$ cat config.mk
export PLATFORM = ihp-sg13g2
export DESIGN_NAME = fft_ram_sequencer
export DESIGN_NICKNAME = d
export VERILOG_FILES = /design/src/rtl/fft_seq_pkg.sv /design/src/rtl/fft_bfly_addr_gen.sv /design/src/rtl/fft_ram_sequencer.sv
export SDC_FILE = /design/constraint.sdc
export NUM_CORES = 1
export LEC_CHECK = 0
export ABC_AREA = 1
export BUFFER_PORTS_ARGS = -buffer_cell sg13g2_buf_2
export CAP_MARGIN = 20
export CORE_MARGIN = 20
export CORE_UTILIZATION = 45
export DETAILED_ROUTE_END_ITERATION = 10
export SYNTH_ARGS = -nofsm -noshare
export SYNTH_HDL_FRONTEND = slang
export SYNTH_SLANG_ARGS = --single-unit
$ cat constraint.sdc
create_clock -name Clk -period 1.9 [get_ports Clk]
set_input_delay 0.38 -clock Clk [delete_from_list [all_inputs] [get_ports Clk]]
set_output_delay 0.38 -clock Clk [all_outputs]
set_load 0.01 [all_outputs]
$ cat src/rtl/fft_seq_pkg.sv
// Shared FSM encoding and address helpers for the in-place radix-2 DIT FFT sequencer.
// The bit-reverse helper only drives hardware when FFT_BITREV_EN is defined.
package fft_seq_pkg;

   localparam int unsigned MAX_BITS = 16;

   typedef enum logic [2:0] {
      ST_IDLE,
      ST_BREV_RD,
      ST_BREV_WR,
      ST_RD,
      ST_DATA,
      ST_WAIT,
      ST_WR,
      ST_DONE
   } seq_state_t;

   // Reverse the low 'bits' bits of v.
   function automatic logic [MAX_BITS-1:0] bitrev(input logic [MAX_BITS-1:0] v,
                                                  input int unsigned bits);
      logic [MAX_BITS-1:0] r;
      r = '0;
      for (int unsigned j = 0; j < MAX_BITS; j++) begin
         if (j < bits) begin
            r = r | (((v >> j) & MAX_BITS'(1)) << (bits - 1 - j));
         end
      end
      return r;
   endfunction

   function automatic logic [MAX_BITS-1:0] span_of(input int unsigned s);
      return MAX_BITS'(1) << s;
   endfunction

   // Top leg: insert a zero at bit position s of k.
   function automatic logic [MAX_BITS-1:0] bfly_addr_a(input int unsigned s,
                                                       input logic [MAX_BITS-1:0] k);
      return ((k >> s) << (s + 1)) | (k & (span_of(s) - MAX_BITS'(1)));
   endfunction

   function automatic logic [MAX_BITS-1:0] bfly_addr_b(input int unsigned s,
                                                       input logic [MAX_BITS-1:0] k);
      return bfly_addr_a(s, k) | span_of(s);
   endfunction

   function automatic logic [MAX_BITS-1:0] tw_index(input int unsigned s,
                                                    input logic [MAX_BITS-1:0] k,
                                                    input int unsigned bits);
      return (k & (span_of(s) - MAX_BITS'(1))) << (bits - 1 - s);
   endfunction

endpackage

$ cat src/rtl/fft_bfly_addr_gen.sv
// Combinational (stage, butterfly index) -> RAM leg addresses and twiddle ROM index.
module fft_bfly_addr_gen
   import fft_seq_pkg::*;
#(
   parameter int unsigned RAM_ADDR_BITS = 10,
   parameter int unsigned STAGE_BITS    = 4
) (
   input  logic [STAGE_BITS-1:0]    s,
   input  logic [RAM_ADDR_BITS-2:0] k,
   output logic [RAM_ADDR_BITS-1:0] addr_a_c,
   output logic [RAM_ADDR_BITS-1:0] addr_b_c,
   output logic [RAM_ADDR_BITS-2:0] tw_addr_c
);

   always_comb begin
      addr_a_c  = RAM_ADDR_BITS'(bfly_addr_a(32'(s), MAX_BITS'(k)));
      addr_b_c  = RAM_ADDR_BITS'(bfly_addr_b(32'(s), MAX_BITS'(k)));
      tw_addr_c = (RAM_ADDR_BITS-1)'(tw_index(32'(s), MAX_BITS'(k), RAM_ADDR_BITS));
   end

endmodule

$ cat src/rtl/fft_ram_sequencer.sv
// Sequences in-place radix-2 DIT FFT passes over the dual-port data RAMs.
// Define FFT_BITREV_EN to add an in-place bit-reverse permutation pass before stage 0.
module fft_ram_sequencer
   import fft_seq_pkg::*;
#(
   parameter int unsigned RAM_ADDR_BITS = 10,
   parameter int unsigned BFLY_LAT      = 4,
   parameter int unsigned STAGE_BITS    = 4
) (
   input  logic                     Clk,
   input  logic                     reset,
   input  logic                     start,
   output logic                     busy,
   output logic                     done,
   output logic [STAGE_BITS-1:0]    stage,
   output logic [RAM_ADDR_BITS-1:0] addrA,
   output logic [RAM_ADDR_BITS-1:0] addrB,
   output logic                     write_enableA,
   output logic                     write_enableB,
   output logic [RAM_ADDR_BITS-2:0] tw_addr,
   output logic                     bfly_in_valid,
   output logic                     swap
);

   localparam int unsigned K_BITS    = RAM_ADDR_BITS - 1;
   localparam int unsigned WAIT_BITS = (BFLY_LAT > 2) ? $clog2(BFLY_LAT) : 1;

   seq_state_t             state, state_nxt;
   logic [STAGE_BITS-1:0]  s_q, s_nxt;
   logic [K_BITS-1:0]      k_q, k_nxt;
   logic [WAIT_BITS-1:0]   w_q, w_nxt;

   logic [RAM_ADDR_BITS-1:0] gen_a_c, gen_b_c;
   logic [K_BITS-1:0]        gen_tw_c;

   logic                     busy_nxt, done_nxt, valid_nxt, we_nxt, swap_nxt;
   logic [STAGE_BITS-1:0]    stage_nxt;
   logic [RAM_ADDR_BITS-1:0] addr_a_nxt, addr_b_nxt;
   logic [K_BITS-1:0]        tw_nxt;

`ifdef FFT_BITREV_EN
   localparam int unsigned N         = 1 << RAM_ADDR_BITS;
   localparam int unsigned BASE_BITS = RAM_ADDR_BITS + 1;

   logic [RAM_ADDR_BITS-1:0] i_q, i_nxt;
   logic [BASE_BITS-1:0]     srch_base_c;
   logic                     found_c;
   logic [RAM_ADDR_BITS-1:0] found_idx_c;

   // Next index at or above the base that needs a swap; self-reversed indices cost nothing.
   always_comb begin
      srch_base_c = (state == ST_IDLE) ? '0 : BASE_BITS'(i_q) + BASE_BITS'(1);
      found_c     = 1'b0;
      found_idx_c = '0;
      for (int j = int'(N) - 1; j >= 0; j--) begin
         if ((BASE_BITS'(j) >= srch_base_c) &&
             (MAX_BITS'(j) < bitrev(MAX_BITS'(j), RAM_ADDR_BITS))) begin
            found_c     = 1'b1;
            found_idx_c = RAM_ADDR_BITS'(j);
         end
      end
   end
`endif

   fft_bfly_addr_gen #(
      .RAM_ADDR_BITS(RAM_ADDR_BITS),
      .STAGE_BITS   (STAGE_BITS)
   ) u_addr_gen (
      .s        (s_nxt),
      .k        (k_nxt),
      .addr_a_c (gen_a_c),
      .addr_b_c (gen_b_c),
      .tw_addr_c(gen_tw_c)
   );

   // Next-state and counter update.
   always_comb begin
      state_nxt = state;
      s_nxt     = s_q;
      k_nxt     = k_q;
      w_nxt     = w_q;
`ifdef FFT_BITREV_EN
      i_nxt     = i_q;
`endif
      case (state)
         ST_IDLE: begin
            if (start) begin
               s_nxt = '0;
               k_nxt = '0;
`ifdef FFT_BITREV_EN
               if (found_c) begin
                  state_nxt = ST_BREV_RD;
                  i_nxt     = found_idx_c;
               end else begin
                  state_nxt = ST_RD;
               end
`else
               state_nxt = ST_RD;
`endif
            end
         end
`ifdef FFT_BITREV_EN
         ST_BREV_RD: state_nxt = ST_BREV_WR;
         ST_BREV_WR: begin
            if (found_c) begin
               state_nxt = ST_BREV_RD;
               i_nxt     = found_idx_c;
            end else begin
               state_nxt = ST_RD;
            end
         end
`endif
         ST_RD: state_nxt = ST_DATA;
         ST_DATA: begin
            w_nxt     = '0;
            state_nxt = (BFLY_LAT > 1) ? ST_WAIT : ST_WR;
         end
         ST_WAIT: begin
            if (32'(w_q) >= BFLY_LAT - 2) begin
               state_nxt = ST_WR;
            end else begin
               w_nxt = w_q + WAIT_BITS'(1);
            end
         end
         ST_WR: begin
            state_nxt = ST_RD;
            if (k_q == '1) begin
               k_nxt = '0;
               if (32'(s_q) == RAM_ADDR_BITS - 1) begin
                  state_nxt = ST_DONE;
               end else begin
                  s_nxt = s_q + STAGE_BITS'(1);
               end
            end else begin
               k_nxt = k_q + K_BITS'(1);
            end
         end
         ST_DONE: state_nxt = ST_IDLE;
         default: state_nxt = ST_IDLE;
      endcase
   end

   // Output decode from the state being entered, so outputs line up with their state.
   always_comb begin
      busy_nxt   = 1'b0;
      done_nxt   = 1'b0;
      valid_nxt  = 1'b0;
      we_nxt     = 1'b0;
      swap_nxt   = 1'b0;
      stage_nxt  = '0;
      addr_a_nxt = '0;
      addr_b_nxt = '0;
      tw_nxt     = '0;
      case (state_nxt)
         ST_RD, ST_DATA, ST_WAIT, ST_WR: begin
            busy_nxt   = 1'b1;
            stage_nxt  = s_nxt;
            addr_a_nxt = gen_a_c;
            addr_b_nxt = gen_b_c;
            tw_nxt     = gen_tw_c;
            valid_nxt  = (state_nxt == ST_DATA);
            we_nxt     = (state_nxt == ST_WR);
         end
`ifdef FFT_BITREV_EN
         ST_BREV_RD, ST_BREV_WR: begin
            busy_nxt   = 1'b1;
            addr_a_nxt = i_nxt;
            addr_b_nxt = RAM_ADDR_BITS'(bitrev(MAX_BITS'(i_nxt), RAM_ADDR_BITS));
            swap_nxt   = (state_nxt == ST_BREV_WR);
            we_nxt     = (state_nxt == ST_BREV_WR);
         end
`endif
         ST_DONE: done_nxt = 1'b1;
         default: ;
      endcase
   end

   always_ff @(posedge Clk) begin
      if (reset) begin
         state <= ST_IDLE;
         s_q   <= '0;
         k_q   <= '0;
         w_q   <= '0;
`ifdef FFT_BITREV_EN
         i_q   <= '0;
`endif
      end else begin
         state <= state_nxt;
         s_q   <= s_nxt;
         k_q   <= k_nxt;
         w_q   <= w_nxt;
`ifdef FFT_BITREV_EN
         i_q   <= i_nxt;
`endif
      end
   end

   always_ff @(posedge Clk) begin
      if (reset) begin
         busy          <= 1'b0;
         done          <= 1'b0;
         stage         <= '0;
         addrA         <= '0;
         addrB         <= '0;
         write_enableA <= 1'b0;
         write_enableB <= 1'b0;
         tw_addr       <= '0;
         bfly_in_valid <= 1'b0;
         swap          <= 1'b0;
      end else begin
         busy          <= busy_nxt;
         done          <= done_nxt;
         stage         <= stage_nxt;
         addrA         <= addr_a_nxt;
         addrB         <= addr_b_nxt;
         write_enableA <= we_nxt;
         write_enableB <= we_nxt;
         tw_addr       <= tw_nxt;
         bfly_in_valid <= valid_nxt;
         swap          <= swap_nxt;
      end
   end

endmodule
=== After elaboration in Yosys (flattened, before gate mapping) ===
Index checks and enable logic that the tools add are counted.

* Output and inout bits: 39
* Register bits: 55
* Input port bits: 3

* Reductions and logical operators: 5
* Shift operators: 4
* Equal/unequal tests: 12
* Mux-type cells: 16
* Order comparisons: 1
* Bitwise operators: 4
* Add/subtract/negate cells: 6

{| class="wikitable"
|+ Operators with widths
! kind !! count
|-
| left shift 16 x 32 -> 10 bit || 1
|-
| left shift 16 x 32 -> 9 bit || 1
|-
| equality test 3 bit (second input constant) || 7
|-
| bitwise OR 10 bit || 2
|-
| two-way mux 9 bit || 2
|-
| case mux 9 bit (2 select lines) || 1
|-
| AND 9 x 16 -> 16 bit || 1
|-
| left shift 1 x 4 -> 16 bit (first input constant) || 1
|-
| >> shifter 9 x 4 -> 16 bit || 1
|-
| subtractor 16 x 1 -> 16 bit (second input constant) || 1
|-
| case mux 3 bit (5 select lines) || 1
|-
| two-way mux 3 bit || 4
|-
| two-way mux 4 bit || 3
|-
| adder 9 x 1 -> 9 bit (second input constant) || 1
|-
| equality test 9 bit (second input constant) || 1
|-
| case mux 4 bit (2 select lines) || 1
|-
| equality test 3 x 2 -> 1 bit (second input constant) || 2
|-
| adder 4 x 1 -> 5 bit (second input constant) || 1
|-
| subtractor 4 x 4 -> 5 bit (first input constant) || 1
|-
| adder 4 x 1 -> 4 bit (second input constant) || 1
|-
| equality test 4 bit (second input constant) || 1
|-
| case mux 2 bit (2 select lines) || 1
|-
| OR reduction 4 bit || 1
|-
| zero test 3 bit || 1
|-
| other kinds (9) || 10
|}

=== Depth between registers and ports, before layout ===
Gate-level depths: netlist of run 1.

* Word-level depth: 9
* Depth in mapped cells: 21

=== Modules after synthesis ===
A second synthesis of run 1 with hierarchy kept.

* Cell total of the unflattened synthesis: 461
* Area, all modules: 6281.4 um^2

{| class="wikitable"
|+ Modules (own cells, without submodules)
! module !! area an instance (um^2) !! times used !! cells each
|-
| fft_ram_sequencer || 4189.4 || 1 || 216
|-
| fft_bfly_addr_gen || 2091.9 || 1 || 245
|}

=== Least setup slack after synthesis of run 1 ===
Ideal clock, no wire load.

* Kind: input to register
* Start point: in start
* End point: reg addrB[3]
* Required time: 1779 ps
* Buffers on the path: 2
* Arrival time: 1644 ps
* Setup slack: 135 ps
* Stages: 16
* Path through: nand4_1 -> buf_1 -> nand2_1 -> nor2_1 -> inv_1 -> nand2_2 -> buf_1 -> nor2_1 -> nor2_1 -> nand2_2 -> nand3_1 -> a21o_2 -> nand3_1 -> nand2_1 -> nand2_1 -> nand2_1

* Longest elaborated chain between the ends: 7
* Elaborated cells on any way between the ends: 21
* Classes of those cells: add/sub: 2; eq/ne: 4; shift: 3; mux: 6; bitwise: 4; reduce/logical: 2

{| class="wikitable"
|+ RTL lines
! what !! RTL line !! RTL
|-
| start: declaration || fft_ram_sequencer.sv:12 || <nowiki>input logic start,</nowiki>
|-
| two-way mux 4 bit || fft_ram_sequencer.sv:87 || <nowiki>if (start) begin</nowiki>
|-
| case mux 4 bit (2 select lines) || fft_ram_sequencer.sv:85 || <nowiki>case (state)</nowiki>
|-
| left shift 1 x 4 -> 16 bit || fft_seq_pkg.sv:32 || <nowiki>return MAX_BITS'(1) << s;</nowiki>
|-
| subtractor 16 x 1 -> 16 bit || - ||
|-
| AND 9 x 16 -> 16 bit || - ||
|-
| bitwise OR 10 bit || fft_seq_pkg.sv:38 || <nowiki>return ((k >> s) << (s + 1)) | (k & (span_of(s) - MAX_BITS'(1)));</nowiki>
|-
| bitwise OR 10 bit || fft_seq_pkg.sv:43 || <nowiki>return bfly_addr_a(s, k) | span_of(s);</nowiki>
|-
| end signal: assignment || fft_ram_sequencer.sv:215 || <nowiki>addrB <= addr_b_nxt;</nowiki>
|-
| end: declaration || fft_ram_sequencer.sv:17 || <nowiki>output logic [RAM_ADDR_BITS-1:0] addrB,</nowiki>
|}

Parallel ways exist; a longest one is shown, timed or not.
A chain may end at the register's enable or synchronous reset.

=== Worst setup path in the final report of run 1 ===
* Start point: reg k_q[7]
* End point: reg tw_addr[6]

* Longest elaborated chain between the ends: 7
* Elaborated cells on any way between the ends: 21
* Classes of those cells: add/sub: 3; eq/ne: 5; shift: 2; mux: 7; bitwise: 2; reduce/logical: 2

{| class="wikitable"
|+ RTL lines
! what !! RTL line !! RTL
|-
| start: declaration || fft_ram_sequencer.sv:30 || <nowiki>logic [K_BITS-1:0] k_q, k_nxt;</nowiki>
|-
| start signal: assignment || fft_ram_sequencer.sv:190 || <nowiki>k_q <= k_nxt;</nowiki>
|-
| equality test 9 bit || fft_ram_sequencer.sv:127 || <nowiki>if (k_q == '1) begin</nowiki>
|-
| two-way mux 4 bit / two-way mux 3 bit (equally long branches) || fft_ram_sequencer.sv:127 ||
|-
| case mux 4 bit (2 select lines) / case mux 3 bit (5 select lines) (equally long branches) || fft_ram_sequencer.sv:85 ||
|-
| left shift 1 x 4 -> 16 bit, or another cell as far along || - ||
|-
| subtractor 16 x 1 -> 16 bit / OR reduction 4 bit (equally long branches) || fft_seq_pkg.sv:49, fft_ram_sequencer.sv:154 ||
|-
| AND 9 x 16 -> 16 bit / inverter 1 bit (equally long branches) || - ||
|-
| left shift 16 x 32 -> 9 bit / OR reduction 2 bit (equally long branches) || - ||
|-
| end signal: assignment || fft_ram_sequencer.sv:218 || <nowiki>tw_addr <= tw_nxt;</nowiki>
|-
| end: declaration || fft_ram_sequencer.sv:20 || <nowiki>output logic [RAM_ADDR_BITS-2:0] tw_addr,</nowiki>
|}

Parallel ways exist; a longest one is shown, timed or not.

==> results.md, run 1 <==
- Clock skew: 0.00597 ns
- CTS buffer count: 9
- Root buf cell: buf_4
- Total gr overflow: 0
- Distinct cell type count after synthesis: 31
- Syn_area_per_cell: roughly 13 um^2
- Number of global-route vias before repair: around 3.6k
- Power, Total: 2.07 mW
- FP Rows: 30
- Area grow syn2layout: 36.1%
- Final Critical Period: ~2 ns
- Detail Route Metal3 WL: ~6100 um
- Compound-Gate Fraction of Synth Area: 0.0743
- Dpl ws: -0.0799 ns
- Synthesized area: just over 0.006 mm^2
- Fin cells: ~700
- Total Wirelength: about 14,000 um
- Worst R2R Path Depth: 18
- CP endpoint kind: register
- FF-to-FF End: tw_addr[6]
- Rel. slew slack: 0.892
- Max cap viols: 0
- Post-synthesis xor/xnor area fraction: 0.00469
- Mapped Cells: between 400 and 500
- Worst R2R Setup Slack: -0.10 ns
- DR WL Metal4: 738 um
- First-pass GRT wire length: 21,400 um
- Final Hold Vio Count: 0
- Largest net degree at the start of global routing: 9
- Power density cells: about 250 mW/mm^2
- Final Cell Area: 0.00843 mm^2
- TritonCTS clock tree: done
- CTS max path bufs: 2
- FF+latch area: between 0.002 and 0.003 mm^2
- P_leak: approximately 340 nW
- Core Region: approximately 0.013 mm^2
- Placed instance count: about 650
- DIE HEIGHT: ~160 um
- GP Congestion: roughly 0.48
- Skew-Pair Late Insertion Delay: approximately 0.24 ns
- Data required time of the worst path: 2.03 ns
- Worst slew pin tran: about 0.27 ns
- Post-synthesis mux area share: 0.00293
- Biggest area consumer among synthesized cells: dfrbpq_1
- Simple-Gate Fraction of Synth Area: 0.404
- Crit path kind: register to register
- Flop and latch count out of synthesis: 55
- Seq/Total Area, Yosys: 0.435
- Hold Buf Count CTS: 0
- Clk slew on worst S/H paths: approximately 0.050 ns
- Largest cells by area after synthesis: dfrbpq_1, nand2_1, nor2_1
- Setup ws final: -0.102 ns
- CP endpoint: tw_addr[6]
- Drt wl/cell: 19.8 um
- Layout filler cell count: 742
- Number of max-fanout violations in the final report: 0
- Remaining routing DRC violations: 0
- Worst setup path start: k_q[7]
- Startpoint Class: register
- Critical R2R Launch: k_q[7]
- Placed Area: roughly 0.0076 mm^2
- RSZ-0062 raised after global routing: yes
- CP Max Fanout: 6
- Yosys warnings: 1
- Area of the multi-input gates: ~0.0033 mm^2
- Die Area: between 0.02 and 0.025 mm^2
- Routed vias: 3,746
- DR iter-0 viols: around 210
- Die Wd: approximately 160 um
- Status: complete, but fails checks
- Min-delay worst type: register to register
- Layout cell share with drive strength beyond 1: 0.288
- Sink Count: 55
- ANT nets after route: 0
- CP arrival: ~2.1 ns
- Top-level I/O count: 42
- Wl on Metal2: slightly above 7000 um
- Largest family of logic cells by synthesized area: simple AND/OR/NAND/NOR gates
- Final Max Slew Viols: 0
- Vias per inst: 5.27
- Nets: between 700 and 800
- Max Clock Freq: between 400 and 500 MHz
- Failing checks: negative setup slack
- I/O Buffers: 40
- Starting density of the core: 0.467
- Final Cycle Share: 1.05
- N_taps: 0
- Worst VDD drop: between 3 and 4 mV
- Ant diodes: 0
- GRT Total Usage: 0.0757
- Synth top area share: 0.435
- DR pass1 iterations: 4
- HPWL after detailed placement: approximately 11,000 um
- Final Setup Violations: 25
- Initial antenna violation count: 0
- H-tree levels: 3
==> worst min-delay path by stage <==
stage          startpoint  endpoint  slack (ns)  depth (start not counted)
2_1_floorplan      w_q[1]    w_q[1]        0.28                          2
3_3_place_gp       w_q[1]    w_q[1]        0.29                          2
3_5_place_dp       w_q[1]    w_q[1]        0.29                          2
4_1_cts             reset    w_q[1]        0.30                          2
5_1_grt             reset    w_q[1]        0.28                          2
6_report           w_q[1]    w_q[1]        0.30                          2
==> metal layers <==
metal	track usage	vias to the layer above	share of wire
Metal1	-	1968	-
Metal2	0.188	1647	0.51
Metal3	0.122	131	0.44
Metal4	0	0	0.052
Metal5	0	-	0
==> kinds of logic (layout without fill, tap and decap cells) <==
| logic type | count (synthesis) | count (layout) |
|---|---|---|
| AO/OA/AOI/OAI | 47 | 47 |
| other | 2 | 56 |
| multiplexers | 1 | 1 |
| flip-flops | 55 | 55 |
| buffers and inverters | 70 | 250 |
| AND/OR/NAND/NOR | 300 | 300 |
| XOR/XNOR | 2 | 2 |
==> report_power, final <==
part	internal (mW)	switching, mW
sequential	1.57	0.00255
clock	0.177	0.252
combinational	0.0189	0.0525
==> sequential cells by signal (all words and copies together) (netlist names) <==
| register | count |
|---|---|
| addrA | 10 |
| addrB | 10 |
| bfly_in_valid | 1 |
| busy | 1 |
| done | 1 |
| k_q | 9 |
| s_q | 4 |
| stage | 4 |
| state | 3 |
| tw_addr | 9 |
| w_q | 2 |
| write_enableB | 1 |
==> final cells by class <==
cell class              count  area share
inverters                  55      0.0411
multi-input cells         350       0.388
clock buffers               9      0.0155
clock inverters             1    0.000645
repair buffers            185       0.186
flip-flops and latches     55       0.320
tie cells                  56      0.0482
==> synthesized netlist by cell type (all sizes together) <==
cell / number
nand2: 137
nor2: 74
dfrbpq: 55
inv: 55
nand3: 51
a21oi: 26
buf: 15
nor3: 12
o21ai: 12
nand2b: 8
nand4: 7
nor2b: 7
a22oi: 6
a21o: 3
and3: 2
xor2: 2
and2: 1
mux2: 1
nand3b: 1
tiehi: 1
tielo: 1
==> through the flow <==
stage | TNS [ns] | util | hold slack [ns]
global placement | -0.150 | 0.569 | 0.292
CTS | -0.00526 | 0.588 | 0.301
detailed placement | -0.447 | 0.569 | 0.289
finish | -1.08 | 0.635 | 0.304
floorplan | 0 | - | 0.279
global route | -5.06 | 0.635 | 0.285
==> what timing repair did <==
action | CTS | global route
setup buffers | 12 | 39
endpoints found under the setup margin | 21 | 27
pin swaps | 8 | 46
resized for setup | 11 | 85
==> critical path, cell delays in order, from the launching register on <==
cell and delay (ns):
dfrbpq_1 0.20, nand2_2 0.07, nor3_2 0.13, nand3_1 0.16, nor2_2 0.10, nand3_1 0.14
buf_1 0.11, nand2b_1 0.12, nand2_2 0.12, inv_4 0.07, nor2_2 0.14, buf_1 0.12
nor2_2 0.04, nand2_2 0.03, o21ai_1 0.07, nand2_1 0.05, o21ai_1 0.09, nand2_1 0.06
a21oi_2 0.06
==> cell usage in the layout (no fill, tap or decap), types with 2 or more instances in the layout <==
master / Yosys / layout
a21o_1: 2 / 2
a21oi_1: 24 / 18
a21oi_2: 2 / 8
a22oi_1: 6 / 6
and3_1: 2 / 2
buf_1: 10 / 111
buf_2: 3 / 65
buf_4: 0 / 13
buf_8: 2 / 5
dfrbpq_1: 55 / 52
dfrbpq_2: 0 / 3
inv_1: 49 / 40
inv_2: 1 / 11
inv_4: 5 / 5
nand2_1: 116 / 74
nand2_2: 21 / 63
nand2b_1: 8 / 6
nand2b_2: 0 / 2
nand3_1: 51 / 51
nand4_1: 7 / 7
nor2_1: 65 / 54
nor2_2: 9 / 20
nor2b_1: 6 / 5
nor2b_2: 1 / 2
nor3_1: 8 / 5
nor3_2: 4 / 7
o21ai_1: 12 / 12
tiehi: 1 / 55
xor2_1: 2 / 2
(Power assumes the default switching activity.)
==> inputs of run 2 (changes only) <==
--- a/config.mk
+++ b/config.mk
@@ -9,8 +9,10 @@
 export BUFFER_PORTS_ARGS = -buffer_cell sg13g2_buf_2
 export CAP_MARGIN = 20
 export CORE_MARGIN = 20
-export CORE_UTILIZATION = 45
+export CORE_UTILIZATION = 59
 export DETAILED_ROUTE_END_ITERATION = 10
+export PLACE_DENSITY = 0.92
 export SYNTH_ARGS = -nofsm -noshare
 export SYNTH_HDL_FRONTEND = slang
 export SYNTH_SLANG_ARGS = --single-unit
+export TNS_END_PERCENT = 1
==> results.md, run 2 (synthesis results as in run 1) <==
- Status: complete, but fails checks
- Failing checks: negative setup slack
- Ant diodes: 0 (unchanged)
- Power density cells: 259 mW/mm^2 (+5.4%)
- Hold Buf Count CTS: 0 (unchanged)
- Largest net degree at the start of global routing: 9 (unchanged)
- CTS max path bufs: 2 (unchanged)
- Final Cell Area: 0.00797 mm^2 (-5.5%)
- Vias per inst: 5.82 (+10%)
- Most common cell after layout, fill and taps aside: nand2_1
- Total Wirelength: 14,600 um (+3.4%)
- Final Cycle Share: 1.06 (+0.00761)
- DR pass1 iterations: 5 (+1)
- Routed vias: 3,886 (+3.7%)
- Area of the multi-input gates: 0.00313 mm^2 (-4.3%)
- Data required time of the worst path: 2.02 ns (about the same)
- Root buf cell: buf_4
- Max cap viols: 0 (unchanged)
- Top-level I/O count: 42 (unchanged)
- HPWL after detailed placement: 11,000 um (+2.1%)
- GR peak layer: Metal2
- Skew-Pair Late Insertion Delay: 0.24 ns (about the same)
- N_taps: 0 (unchanged)
- Crit path kind: register to register
- Number of max-fanout violations in the final report: 0 (unchanged)
- Crit path cell chain: nand2_2 -> nor3_2 -> nand3_1 -> nor2_2 -> nand3_1 -> buf_2 -> nand3_1 -> nand2_2 -> buf_8 -> nand2_2 -> nor2_2 -> nor2_2 -> nand2_2 -> nand2_2 -> nand3_1 -> nand3_1 -> nand2_1 -> nand2_1 -> nand2_1
- First-pass GRT wire length: 21,700 um (+1.5%)
- I/O Buffers: 40 (unchanged)
- Total gr overflow: 0 (unchanged)
- Largest registers: addrA (10), addrB (10)
- Die Wd: 142 um (-9.4%)
- Remaining routing DRC violations: 0 (unchanged)
- Clk slew on worst S/H paths: 0.06 ns (about the same)
- DR iter-0 viols: 471 (+130%)
- Cells on Worst Hold Path: 2 (unchanged)
- Startpoint Class: register
- H-tree levels: 3 (unchanged)
- Metal3 Usage GRT: 0.134 (+0.0118)
- Nets: 672 (-6.0%)
- DIE HEIGHT: 142 um (-9.4%)
- Area grow syn2layout: 28.6%
- End-of-flow core utilization: 0.793 (+0.158)
- Final Hold Vio Count: 0 (unchanged)
- Worst VDD drop: 3.76 mV (+25%)
- Drt wl/cell: 21.8 um (+10%)
- Core Region: 0.0100 mm^2 (-24%)
- CP arrival: 2.14 ns (about the same)
- Slowest stage delay, CP: 0.21 ns (about the same)
- Placed Area: 0.00742 mm^2 (-1.8%)
- Sink Count: 55 (unchanged)
- Clock skew: 0.0130 ns (+0.00701 ns)
- Starting density of the core: 0.617 (+0.150)
- P_leak: 187 nW (-45%)
- GRT Total Usage: 0.0938 (+0.0181)
- TritonCTS clock tree: done
- Max Clock Freq: 496 MHz (-0.72%)
- CP endpoint kind: register
- ANT nets after route: 0 (unchanged)
- Setup ws final: -0.117 ns (-0.0145 ns)
- Min-delay worst type: register to register
- Layout cell share with drive strength beyond 1: 0.225 (-0.0638)
- CP Max Fanout: 4 (-2)
- Worst R2R Path Depth: 19 (+1)
- Rel. slew slack: 0.878 (-0.0136)
- Worst slew pin tran: 0.306 ns (+0.0341 ns)
- Initial antenna violation count: 0 (unchanged)
- Layout filler cell count: 387 (-48%)
- Metal4 Usage GRT: 0.00490 (+0.00490)
- FF+latch area: 0.00270 mm^2 (about the same)
- FP Rows: 26 (-13%)
- Critical-path top delay cell: dfrbpq_2
- RSZ-0062 raised after global routing: yes
- Number of global-route vias before repair: 3,547 (-0.81%)
- GP Congestion: 0.512 (+5.7%)
- Final Max Slew Viols: 0 (unchanged)
- Final Setup Violations: 26 (+4.0%)
- Die Area: 0.0203 mm^2 (-18%)
- Commonest non-fill, non-tap cells in the layout: nand2_1, buf_1, nor2_1
- CTS buffer count: 9 (unchanged)
- Metal2 usage: 0.252 (+0.0637)
- Power, Total: 2.06 mW (-0.37%)
- Final Critical Period: 2.02 ns (+0.0145 ns)
==> run 2: cell types whose count changed in the layout (fill, tap and decap cells not counted), sizes merged <==
cell  delta
buf     -43
==> run 2: stage by stage <==
stage                     instances  hold WS (ns)  worst slack (ns)  TNS [ns]
after floorplan                 531         0.279             0.135         0
after global placement          634         0.291          -0.00799   -0.0181
after detailed placement        634         0.299            -0.133     -2.03
after CTS                       658         0.313          -0.00130  -0.00130
after global routing            668         0.313            -0.261     -5.29
final                           668         0.316            -0.117     -1.79
==> run 2: power by group <==
part           internal, mW  switching (mW)
Combinational        0.0177          0.0561
Clock                 0.176           0.242
Sequential             1.57         0.00243
Total                  1.76           0.300
==> run 2: final timing paths <==
kind | start | endpoint | slack, ns
setup / recovery | k_q[1] | addrB[7] | -0.12
setup reg to reg | k_q[1] | addrB[7] | -0.12
hold / removal | w_q[1] | w_q[1] | 0.32
hold reg to reg | w_q[1] | w_q[1] | 0.32
==> run 2: metal layers <==
layer	vias to the layer above	routed length [um]
Metal4	6	1620
Metal3	287	5760
Metal2	1707	7170
Metal5	-	26
Metal1	1886	-
==> run 2: worst max-delay path, delay by kind of cell, from the launching register on <==
family	cells	cell delay, ns
simple gates	17	1.45
buf+inv	2	0.23
flops	1	0.21
==> run 2: final cells by class <==
cell class / count / share of cell area
clock inverter: 1 / 0.000683
timing repair buffer: 142 / 0.157
multi-input combinational: 350 / 0.393
tie: 56 / 0.0510
inverter: 55 / 0.0433
clock buffer: 9 / 0.0164
sequential: 55 / 0.339
==> run 2: what timing repair did <==
action | in CTS | in global routing
gates resized for setup | 13 | 37
hold endpoints to repair | 0 | 0
setup endpoints to repair | 27 | 27
pin swaps | 12 | 27
setup buffers | 14 | 11
